`src/rtl/mips_lsu_pkg.sv`:
```
// Shared types and decode helpers for the memory-stage load/store unit.
package mips_lsu_pkg;

    typedef enum logic [3:0] {
        LW  = 4'd0,
        LB  = 4'd1,
        LBU = 4'd2,
        LH  = 4'd3,
        LHU = 4'd4,
        LWL = 4'd5,
        LWR = 4'd6,
        SW  = 4'd7,
        SB  = 4'd8,
        SH  = 4'd9
    } lsu_op_t;

    typedef enum logic [1:0] {
        IDLE   = 2'd0,
        ACCESS = 2'd1,
        DONE   = 2'd2
    } lsu_state_t;

    function automatic logic is_load(lsu_op_t op);
        return (op == LW) || (op == LB) || (op == LBU) || (op == LH) ||
               (op == LHU) || (op == LWL) || (op == LWR);
    endfunction

    function automatic logic is_store(lsu_op_t op);
        return (op == SW) || (op == SB) || (op == SH);
    endfunction

    // Word ops need a 4-byte boundary, half ops a 2-byte boundary; LWL/LWR never fault.
    function automatic logic is_misaligned(lsu_op_t op, logic [1:0] lo);
        case (op)
            LW, SW:       return lo != 2'b00;
            LH, LHU, SH:  return lo[0];
            default:      return 1'b0;
        endcase
    endfunction

endpackage

```
`src/rtl/load_store_unit_checker.sv`:
```
// Protocol and bus-shape assertions for load_store_unit.
module load_store_unit_checker (
    input logic       clk,
    input logic       reset,
    input logic       req_valid,
    input logic       busy,
    input logic       bus_read,
    input logic       bus_write,
    input logic [1:0] bus_address_lo
);

    logic busy_q_r;

    // Upstream must keep the request presented for the cycle after any stall.
    always_ff @(posedge clk) begin
        if (reset) begin
            busy_q_r <= 1'b0;
        end else begin
            busy_q_r <= busy;
            if (busy_q_r) begin
                assert (req_valid) else $error("lsu: req_valid dropped while busy");
            end
            assert (!(bus_read && bus_write)) else $error("lsu: read and write strobes together");
            assert (bus_address_lo == 2'b00) else $error("lsu: bus address not word aligned");
        end
    end

endmodule

```
`src/rtl/lsu_load_align.sv`:
```
// Formats a raw bus word into the architectural load result (lane select,
// sign/zero extension and the LWL/LWR partial-word merge with the old rt).
module lsu_load_align
    import mips_lsu_pkg::*;
(
    input  lsu_op_t     op,
    input  logic [1:0]  k,
    input  logic [31:0] readdata,
    input  logic [31:0] rt_old,
    output logic [31:0] result
);

    logic [7:0]  byte_s;
    logic [15:0] half_s;
    logic [31:0] lwl_word_s;
    logic [31:0] lwr_word_s;
    logic [31:0] lwl_mask_s;
    logic [31:0] lwr_mask_s;

    // Lane selection and merge masks, all indexed by the byte offset.
    always_comb begin
        byte_s     = 8'd0;
        lwl_mask_s = 32'h0000_0000;
        lwr_mask_s = 32'h0000_0000;
        case (k)
            2'd0: begin byte_s = readdata[7:0];   lwl_mask_s = 32'h00FF_FFFF; lwr_mask_s = 32'h0000_0000; end
            2'd1: begin byte_s = readdata[15:8];  lwl_mask_s = 32'h0000_FFFF; lwr_mask_s = 32'hFF00_0000; end
            2'd2: begin byte_s = readdata[23:16]; lwl_mask_s = 32'h0000_00FF; lwr_mask_s = 32'hFFFF_0000; end
            2'd3: begin byte_s = readdata[31:24]; lwl_mask_s = 32'h0000_0000; lwr_mask_s = 32'hFFFF_FF00; end
            default: begin byte_s = 8'd0; lwl_mask_s = 32'h0000_0000; lwr_mask_s = 32'h0000_0000; end
        endcase
        half_s     = k[1] ? readdata[31:16] : readdata[15:0];
        // ~k equals 3-k for a 2-bit offset.
        lwl_word_s = readdata << {~k, 3'b000};
        lwr_word_s = readdata >> {k, 3'b000};
    end

    // Result select by operation.
    always_comb begin
        result = readdata;
        case (op)
            LB:      result = {{24{byte_s[7]}}, byte_s};
            LBU:     result = {24'd0, byte_s};
            LH:      result = {{16{half_s[15]}}, half_s};
            LHU:     result = {16'd0, half_s};
            LWL:     result = lwl_word_s | (rt_old & lwl_mask_s);
            LWR:     result = lwr_word_s | (rt_old & lwr_mask_s);
            default: result = readdata;
        endcase
    end

endmodule

```
`src/rtl/load_store_unit.sv`:
```
// Memory-stage load/store engine: accepts one request, runs it on a
// waitrequest bus with byte enables, and returns formatted load data.
module load_store_unit
    import mips_lsu_pkg::*;
#(
    parameter int MAX_WAIT           = 255,
    parameter int WAIT_COUNTER_WIDTH = 8
) (
    input  logic        clk,
    input  logic        reset,
    input  logic        req_valid,
    input  logic [3:0]  req_op,
    input  logic [31:0] req_address,
    input  logic [31:0] req_writedata,
    input  logic [31:0] req_rt_old,
    output logic        busy,
    output logic        resp_valid,
    output logic [31:0] resp_data,
    output logic        misaligned,
    output logic        bus_error,
    output logic [31:0] bus_address,
    output logic        bus_read,
    output logic        bus_write,
    output logic [3:0]  bus_byteenable,
    output logic [31:0] bus_writedata,
    input  logic        bus_waitrequest,
    input  logic [31:0] bus_readdata
);

    lsu_state_t                    state_r;
    lsu_op_t                       op_r;
    logic [1:0]                    addr_lo_r;
    logic [31:0]                   rt_old_r;
    logic [WAIT_COUNTER_WIDTH-1:0] wait_cnt_r;

    lsu_op_t                       req_op_s;
    logic                          req_misaligned_s;
    logic                          req_known_s;
    logic [3:0]                    be_s;
    logic [31:0]                   wdata_s;
    logic [31:0]                   align_data_s;
    logic [WAIT_COUNTER_WIDTH-1:0] wait_next_s;
    logic                          timeout_s;

    assign req_op_s = lsu_op_t'(req_op);

    // Request decode: fault detection, lane enables and store-data replication.
    always_comb begin
        req_misaligned_s = is_misaligned(req_op_s, req_address[1:0]);
        req_known_s      = is_load(req_op_s) || is_store(req_op_s);
        be_s             = 4'b1111;
        wdata_s          = 32'd0;
        case (req_op_s)
            SW: begin
                be_s    = 4'b1111;
                wdata_s = req_writedata;
            end
            SH: begin
                be_s    = req_address[1] ? 4'b1100 : 4'b0011;
                wdata_s = {2{req_writedata[15:0]}};
            end
            SB: begin
                be_s    = 4'b0001 << req_address[1:0];
                wdata_s = {4{req_writedata[7:0]}};
            end
            default: begin
                be_s    = 4'b1111;
                wdata_s = 32'd0;
            end
        endcase
    end

    // Stall the pipeline from the accept cycle until the response cycle.
    always_comb begin
        case (state_r)
            IDLE:    busy = req_valid;
            ACCESS:  busy = 1'b1;
            DONE:    busy = 1'b0;
            default: busy = 1'b0;
        endcase
    end

    // Timeout fires on the wait cycle that brings the counter to MAX_WAIT.
    always_comb begin
        wait_next_s = wait_cnt_r + WAIT_COUNTER_WIDTH'(1);
        timeout_s   = (wait_next_s == WAIT_COUNTER_WIDTH'(MAX_WAIT));
    end

    lsu_load_align u_load_align (
        .op       (op_r),
        .k        (addr_lo_r),
        .readdata (bus_readdata),
        .rt_old   (rt_old_r),
        .result   (align_data_s)
    );

    // Main FSM with registered bus and response outputs.
    always_ff @(posedge clk) begin
        if (reset) begin
            state_r        <= IDLE;
            op_r           <= LW;
            addr_lo_r      <= 2'b00;
            rt_old_r       <= 32'd0;
            wait_cnt_r     <= '0;
            resp_valid     <= 1'b0;
            resp_data      <= 32'd0;
            misaligned     <= 1'b0;
            bus_error      <= 1'b0;
            bus_read       <= 1'b0;
            bus_write      <= 1'b0;
            bus_byteenable <= 4'b0000;
            bus_address    <= 32'd0;
            bus_writedata  <= 32'd0;
        end else begin
            case (state_r)
                IDLE: begin
                    resp_valid <= 1'b0;
                    misaligned <= 1'b0;
                    bus_error  <= 1'b0;
                    if (req_valid) begin
                        op_r       <= req_op_s;
                        addr_lo_r  <= req_address[1:0];
                        rt_old_r   <= req_rt_old;
                        wait_cnt_r <= '0;
                        // Faulting or undecodable requests complete without touching the bus.
                        if (req_misaligned_s || !req_known_s) begin
                            state_r    <= DONE;
                            resp_valid <= 1'b1;
                            misaligned <= req_misaligned_s;
                            resp_data  <= 32'd0;
                        end else begin
                            state_r        <= ACCESS;
                            bus_address    <= {req_address[31:2], 2'b00};
                            bus_read       <= is_load(req_op_s);
                            bus_write      <= is_store(req_op_s);
                            bus_byteenable <= be_s;
                            bus_writedata  <= wdata_s;
                        end
                    end
                end
                ACCESS: begin
                    if (bus_waitrequest) begin
                        wait_cnt_r <= wait_next_s;
                        if (timeout_s) begin
                            state_r    <= DONE;
                            bus_read   <= 1'b0;
                            bus_write  <= 1'b0;
                            resp_valid <= 1'b1;
                            bus_error  <= 1'b1;
                            resp_data  <= 32'd0;
                        end
                    end else begin
                        state_r    <= DONE;
                        bus_read   <= 1'b0;
                        bus_write  <= 1'b0;
                        resp_valid <= 1'b1;
                        resp_data  <= is_load(op_r) ? align_data_s : 32'd0;
                    end
                end
                DONE: begin
                    state_r    <= IDLE;
                    resp_valid <= 1'b0;
                    misaligned <= 1'b0;
                    bus_error  <= 1'b0;
                end
                default: begin
                    state_r    <= IDLE;
                    resp_valid <= 1'b0;
                    misaligned <= 1'b0;
                    bus_error  <= 1'b0;
                    bus_read   <= 1'b0;
                    bus_write  <= 1'b0;
                end
            endcase
        end
    end

    load_store_unit_checker u_checker (
        .clk            (clk),
        .reset          (reset),
        .req_valid      (req_valid),
        .busy           (busy),
        .bus_read       (bus_read),
        .bus_write      (bus_write),
        .bus_address_lo (bus_address[1:0])
    );

endmodule

```
`config.mk`:
```
export PLATFORM = ihp-sg13g2
export DESIGN_NAME = load_store_unit
export DESIGN_NICKNAME = d
export VERILOG_FILES = /design/src/rtl/mips_lsu_pkg.sv /design/src/rtl/load_store_unit_checker.sv /design/src/rtl/lsu_load_align.sv /design/src/rtl/load_store_unit.sv
export SDC_FILE = /design/constraint.sdc
export NUM_CORES = 1
export LEC_CHECK = 0
export BUFFER_PORTS_ARGS = -buffer_cell sg13g2_buf_2
export CORE_ASPECT_RATIO = 2
export CORE_MARGIN = 17
export CORE_UTILIZATION = 30
export DETAILED_ROUTE_END_ITERATION = 8
export SYNTH_ARGS = -nofsm -noshare
export SYNTH_HDL_FRONTEND = slang
export SYNTH_HIERARCHICAL = 1
export SYNTH_SLANG_ARGS = --single-unit
```
`constraint.sdc`:
```
create_clock -name clk -period 1 [get_ports clk]
set_input_delay 0.05 -clock clk [delete_from_list [all_inputs] [get_ports clk]]
set_output_delay 0.05 -clock clk [all_outputs]
set_load 0.01 [all_outputs]
```
==> run_results.csv, run 1 <==
group,metric,value,unit
synth,synthCells,1034,
pwr,clockPowerShare,45.2,%
min_path,hold_path_class,"in -> reg",
pwr,max-vdd-ir-drop,0.0189,V
pwr,switchingPower,4.26,mW
pwr,p_per_area,810,nW/µm²
timing,grt_setup_unrepaired,"true",
synth,synth.distinct_cells,38,
min_path,holdPathEnd,"addr_lo_r[0]",
critical_path,r2r_cells,8,
floorplan,die_y,363,µm
global_routing,grt_first_pass_wirelength,76200,µm
finish,final_cells,1776,
critical_path,critPathKind,"reg -> reg",
synth,yosysTopAreaCell,"dfrbpq_1",
synth,avgSynthCellArea,15.7,µm²
critical_path,slowest_delay,260,ps
pwr,p_seq_share,40.4,%
clock_tree,h-tree-depth,5,
timing,period_share,126,%
timing,setup_viol,105,
clock_tree,insertion_delay,300,ps
detailed_routing,drt_iter0_markers,830,
detailed_routing,ant_nets,0,
finish,drive_gt1_share,34.0,%
critical_path,path_max_fanout,8,
outcome,status,"finished with violations",
synth,synth_area_leaders,"dfrbpq_1, nand2_1, a21oi_1",
synth,ys_warn_count,4,
clock_tree,clock_sinks,151,
finish,fin_util,50.2,%
synth,synth-seq-cells,151,
floorplan,initial_core_util,30.4,%
timing,drv_slew,0,
critical_path,r2r-start,"addr_lo_r[1]",
critical_path,critPathSlowestCell,"dfrbpq_2",
pwr,p_int,17.4,mW
critical_path,r2r_end,"resp_data[6]",
critical_path,path_cells,"buf_8 -> mux2_1 -> nor2_1 -> a21oi_1 -> a22oi_1 -> nand2_1 -> nand2_1 -> o21ai_1",
placement,place_ws,-219,ps
placement,dp_hpwl,41000,µm
synth,yosys.area.top_type_share,45.7,%
detailed_routing,vias_per_cell,5.76,
timing,drv_fanout,1,
timing,hold_violations,0,
clock_tree,cts_tree,"done",
pwr,p_leak,1910,nW
min_path,hold_path.startpoint,"req_address[0]",
placement,placed_cells,1602,
pwr,power_frac_comb,14.4,%
critical_path,arrival,1430,ps
finish,num_antenna_cells,0,
global_routing,antenna_found_initial,0,
placement,routabilityCongestion,0.567,
timing,fmax,797,MHz
detailed_routing,vias,10224,
global_routing,grtUsageTotal,9.58,%
synth,netlist_area,16200,µm²
clock_tree,path_clk_slew,20,ps
global_routing,grt_pass1_vias,10105,
floorplan,rows,86,
clock_tree,cts-root-buf,"buf_16",
finish,nNetsFinal,1902,
floorplan,die-width,198,µm
detailed_routing,drcViolationCount,0,
pwr,finalPower,21.7,mW
placement,port_buffers,239,
floorplan,tap_cells,0,
floorplan,dieArea,71900,µm²
outcome,violations,"fanout limit, setup timing",
finish,layout_common_cells,"buf_2, nand2_1, buf_1, tiehi, dfrbpq_1",
critical_path,crit_top_cell,"nand2_1",
timing,finClkSkew,13.7,ps
global_routing,grt_max_degree,17,
detailed_routing,wl_per_cell,29.6,µm
detailed_routing,drt_wl_total,52600,µm
timing,hold_ws,27.1,ps
critical_path,end_kind,"register",
finish,layout_commonest_cell,"buf_2",
floorplan,io_pins,242,
min_path,hold_depth,4,
finish,area_delta_synth_final,65.1,%
clock_tree,clockBufferDepth,3,
critical_path,critPathLaunchType,"register",
timing,setup_ws,-255,ps
clock_tree,cts_buffers,49,
timing,min_period,1260,ps
critical_path,ff2ff_setup_slack,-260,ps
critical_path,cp.required,1180,ps
pwr,switching_share,19.7,%
run,cap_viol_max_count,0,
floorplan,core,53200,µm²
global_routing,grt-ovfl-total,0,
timing,slew_headroom,87.3,%
timing,tightest_slew,317,ps
detailed_routing,drt_pre_antenna_iters,5,
synth,synth-seq-area-share,45.7,%
## cells in the mapped netlist
| library cell | instances |
|---|---|
| a21o_1 | 7 |
| a21oi_1 | 119 |
| a221oi_1 | 33 |
| a22oi_1 | 38 |
| and2_1 | 30 |
| and3_1 | 3 |
| and4_1 | 4 |
| buf_1 | 31 |
| buf_16 | 7 |
| buf_2 | 26 |
| buf_4 | 12 |
| buf_8 | 10 |
| dfrbpq_1 | 151 |
| inv_1 | 45 |
| inv_2 | 1 |
| mux2_1 | 36 |
| mux4_1 | 7 |
| nand2_1 | 228 |
| nand2_2 | 10 |
| nand2b_1 | 4 |
| nand2b_2 | 1 |
| nand3_1 | 44 |
| nand4_1 | 4 |
| nor2_1 | 47 |
| nor2_2 | 2 |
| nor2b_1 | 5 |
| nor2b_2 | 5 |
| nor3_1 | 24 |
| nor3_2 | 11 |
| nor4_1 | 2 |
| nor4_2 | 2 |
| o21ai_1 | 70 |
| or2_1 | 5 |
| or3_1 | 1 |
| tiehi | 1 |
| tielo | 1 |
| xnor2_1 | 4 |
| xor2_1 | 3 |
## how the worst max path moves through the flow
stage,start,end
floorplan,wait_cnt_r[6],resp_data[0]
global placement,op_r[2],resp_data[19]
detailed placement,state_r[0],resp_data[1]
CTS,wait_cnt_r[6],resp_data[18]
global route,wait_cnt_r[6],resp_data[29]
finish,addr_lo_r[1],resp_data[6]
## critical path, delay by kind of cell, from the launching register on
family / cells / cell delay (ps)
and+or+nand+nor: 3 / 270
AOI/OAI and AO/OA: 3 / 310
muxes: 1 / 180
DFF: 1 / 260
buffers and inverters: 1 / 120
## cells by family after synthesis
logic type / after synthesis / share of synthesized area (%)
compound gates: 267 / 16.6
other cells: 2 / 0.0897
mux: 43 / 5.68
xor+xnor: 7 / 0.628
simple gates: 432 / 22.4
buf+inv: 132 / 8.90
flops: 151 / 45.7
## power groups by stage
| stage | sequential (mW) | combinational, mW | clock (mW) |
|---|---|---|---|
| finish | 8.75 | 3.13 | 9.79 |
| global route | 8.77 | 3.34 | 10.2 |
| CTS | 8.74 | 2.93 | 9.89 |
| floorplan | 8.78 | 1.29 | 0 |
| global placement | 8.78 | 2.29 | 0 |
| detailed placement | 8.79 | 2.32 | 0 |
## registers in the layout (all words and copies together) (netlist names), 2 cells and up
register	count
bus_writedata	32
resp_data	32
rt_old_r	32
bus_address	30
wait_cnt_r	8
bus_byteenable	4
op_r	4
addr_lo_r	2
state_r	2
## cell type report
class,instances,area [µm²]
Timing Repair Buffer,616,7750
Tie cell,153,1110
Inverter,46,261
Clock buffer,52,2240
Clock inverter,9,49.0
Fill cell,2979,26500
Sequential cell,151,7410
Multi-Input combinational cell,749,7900
## metal layers
| metal | wire (µm) | track usage, % | share of wire [%] |
|---|---|---|---|
| Metal4 | 5570 | 2.19 | 11 |
| Metal3 | 19000 | 12.1 | 36 |
| Metal2 | 28000 | 25.6 | 53 |
| Metal5 | 14 | 0 | 0.027 |
## through the flow
step                instance area (µm²)  setup TNS (ps)
floorplan                         17600           -3300
global placement                  21200          -14800
detailed placement                21200          -18650
CTS                               26200           -9240
global route                      26700          -19470
finish                            26700          -11780
## what timing repair did
action / CTS / global route
setup buffers: 29 / 12
endpoints found under the setup margin: 136 / 146
hold buffers: 85 / 3
pin swaps: 57 / 54
resized for setup: 169 / 64
hold endpoints to repair: 84 / 3
Note: power is estimated with default switching activity, not from simulation.
==> run 2, diff against run 1 <==
Settings changed: CORE_ASPECT_RATIO 2 to 0.6.
Clock period 1 ns to 1.6 ns, I/O delays scaled along.
==> run 2 against run 1 <==
Against the previous run: the run ends with fanout limit unresolved; worst hold slack improved by 4.2 ps; register-to-register slack improved by 380 ps; wire length decreased by 12%; count of clock-buffer cells in the layout decreased by 3; maximum frequency decreased by 15%; core utilization decreased by 7.2 points; total power decreased by 40%; largest power group unchanged.
==> run_results.csv, run 2 (synthesis gave the netlist of run 1 again) <==
group,metric,value,unit
outcome,status,"finished with violations",
outcome,violations,"fanout limit",
finish,area_delta_synth_final,41.6,%
critical_path,arrival,1650,ps
clock_tree,path_clk_slew,20,ps
critical_path,end_kind,"register",
timing,fin_tns_setup,0,ps
finish,fin_util,43.1,%
floorplan,core,53200,µm²
floorplan,rows,47,
finish,final_cells,1600,
critical_path,slowest_delay,230,ps
timing,period_share,92.5,%
timing,setup_ws,120,ps
clock_tree,h-tree-depth,5,
global_routing,grt_max_degree,17,
detailed_routing,wl_per_cell,28.9,µm
clock_tree,cts_tree,"done",
critical_path,critPathKind,"reg -> reg",
timing,tightest_slew,549,ps
min_path,hold_depth,3,
critical_path,critPathLaunchType,"register",
detailed_routing,ant_nets,0,
critical_path,path_max_fanout,8,
detailed_routing,drcViolationCount,0,
global_routing,metal4_usage,0.182,%
floorplan,die-width,334,µm
pwr,p_per_area,564,nW/µm²
placement,placed_cells,1471,
detailed_routing,vias_per_cell,5.63,
finish,layout_common_cells,"buf_2, nand2_1, dfrbpq_1, tiehi, a21oi_1",
global_routing,use_metal3,15.3,%
detailed_routing,drt_wl_total,46300,µm
pwr,max-vdd-ir-drop,0.0106,V
global_routing,grt-ovfl-total,0,
run,cap_viol_max_count,0,
clock_tree,clockBufferDepth,3,
timing,hold_violations,0,
placement,routabilityCongestion,0.549,
finish,num-fill-cells,3198,
placement,place_ws,101,ps
detailed_routing,drt_iter0_markers,440,
global_routing,antenna_found_initial,0,
critical_path,cp.required,1770,ps
global_routing,top_usage_layer,"Metal2",
finish,drive_gt1_share,22.2,%
clock_tree,cts_buffers,49,
floorplan,io_pins,242,
pwr,finalPower,12.9,mW
finish,largestRegisters,"bus_writedata: 32 flops, resp_data: 32 flops, rt_old_r: 32 flops",
detailed_routing,route.metal4.wl,1180,µm
detailed_routing,vias,9011,
critical_path,r2r_cells,7,
placement,port_buffers,239,
critical_path,crit_top_cell,"o21ai_1",
finish,nNetsFinal,1729,
detailed_routing,wl_metal2,22000,µm
global_routing,grt_pass1_vias,9585,
critical_path,critPathSlowestCell,"nor4_2",
timing,finClkSkew,12.3,ps
min_path,hold_path_class,"in -> reg",
floorplan,die_y,214,µm
global_routing,grt_first_pass_wirelength,68900,µm
clock_tree,clock_sinks,151,
timing,setup_viol,0,
pwr,p_leak,2060,nW
clock_tree,cts_setup_buffers,0,
critical_path,path_cells,"nand4_1 -> nor4_2 -> o21ai_1 -> o21ai_1 -> buf_8 -> buf_1 -> o21ai_1",
placement,dp_hpwl,37300,µm
clock_tree,cts-root-buf,"buf_16",
timing,drv_fanout,1,
floorplan,initial_core_util,30.4,%
floorplan,dieArea,71400,µm²
finish,layout_commonest_cell,"buf_2",
timing,slew_headroom,78.1,%
clock_tree,insertion_delay,300,ps
detailed_routing,drt_pre_antenna_iters,4,
global_routing,grtUsagemetal2,18.3,%
detailed_routing,metal3_wirelength,22800,µm
timing,min_period,1480,ps
timing,fmax,676,MHz
finish,num_antenna_cells,0,
floorplan,tap_cells,0,
timing,drv_slew,0,
timing,grt_setup_unrepaired,"false",
global_routing,grtUsageTotal,8.42,%
[run 2: layer usage]
metal   vias to the layer above  share of wire (%)
Metal1                     4667                  -
Metal2                     4075                 48
Metal3                      255                 49
Metal4                       14                2.6
Metal5                        -               0.56
[run 2: through the flow]
stage,instance area [µm²],hold WS [ps]
final,22900,31.3
after global routing,22900,19.6
after CTS,22900,3.64
after detailed placement,19500,252
after global placement,19500,248
after floorplan,17300,179
[run 2: worst max-delay path: cells and delay by family, from the launching register on]
| kind | cells | cell delay (ps) |
|---|---|---|
| AOI/OAI and AO/OA | 3 | 420 |
| and+or+nand+nor | 2 | 410 |
| DFF | 1 | 200 |
| buffers and inverters | 2 | 330 |
[run 2: worst paths after layout]
kind | startpoint | endpoint | slack [ps]
worst max-delay path | wait_cnt_r[5] | resp_data[30] | 120
worst min-delay path | bus_waitrequest | bus_error | 30
worst max register to register | wait_cnt_r[5] | resp_data[30] | 120
worst min register to register | resp_data[9] | resp_data[9] | 290
[run 2: repair_timing]
action                    CTS  global route
resized for setup           0             0
hold buffers               71             0
hold endpoints to repair   70             0
[run 2: report_power, final]
part,internal (mW),switching (mW)
clock network,4.45,1.64
logic,0.612,0.755
registers,5.36,0.0950
total,10.4,2.49
[run 2: layout make-up]
cell class / instances / area [µm²] / area share, %
clock inverters: 9 / 49.0 / 0.214
clock buffers: 49 / 2220 / 9.70
flip-flops and latches: 151 / 7400 / 32.3
inverters: 46 / 252 / 1.10
tie cells: 153 / 1110 / 4.85
multi-input cells: 749 / 7340 / 32.0
repair buffers: 443 / 4550 / 19.8
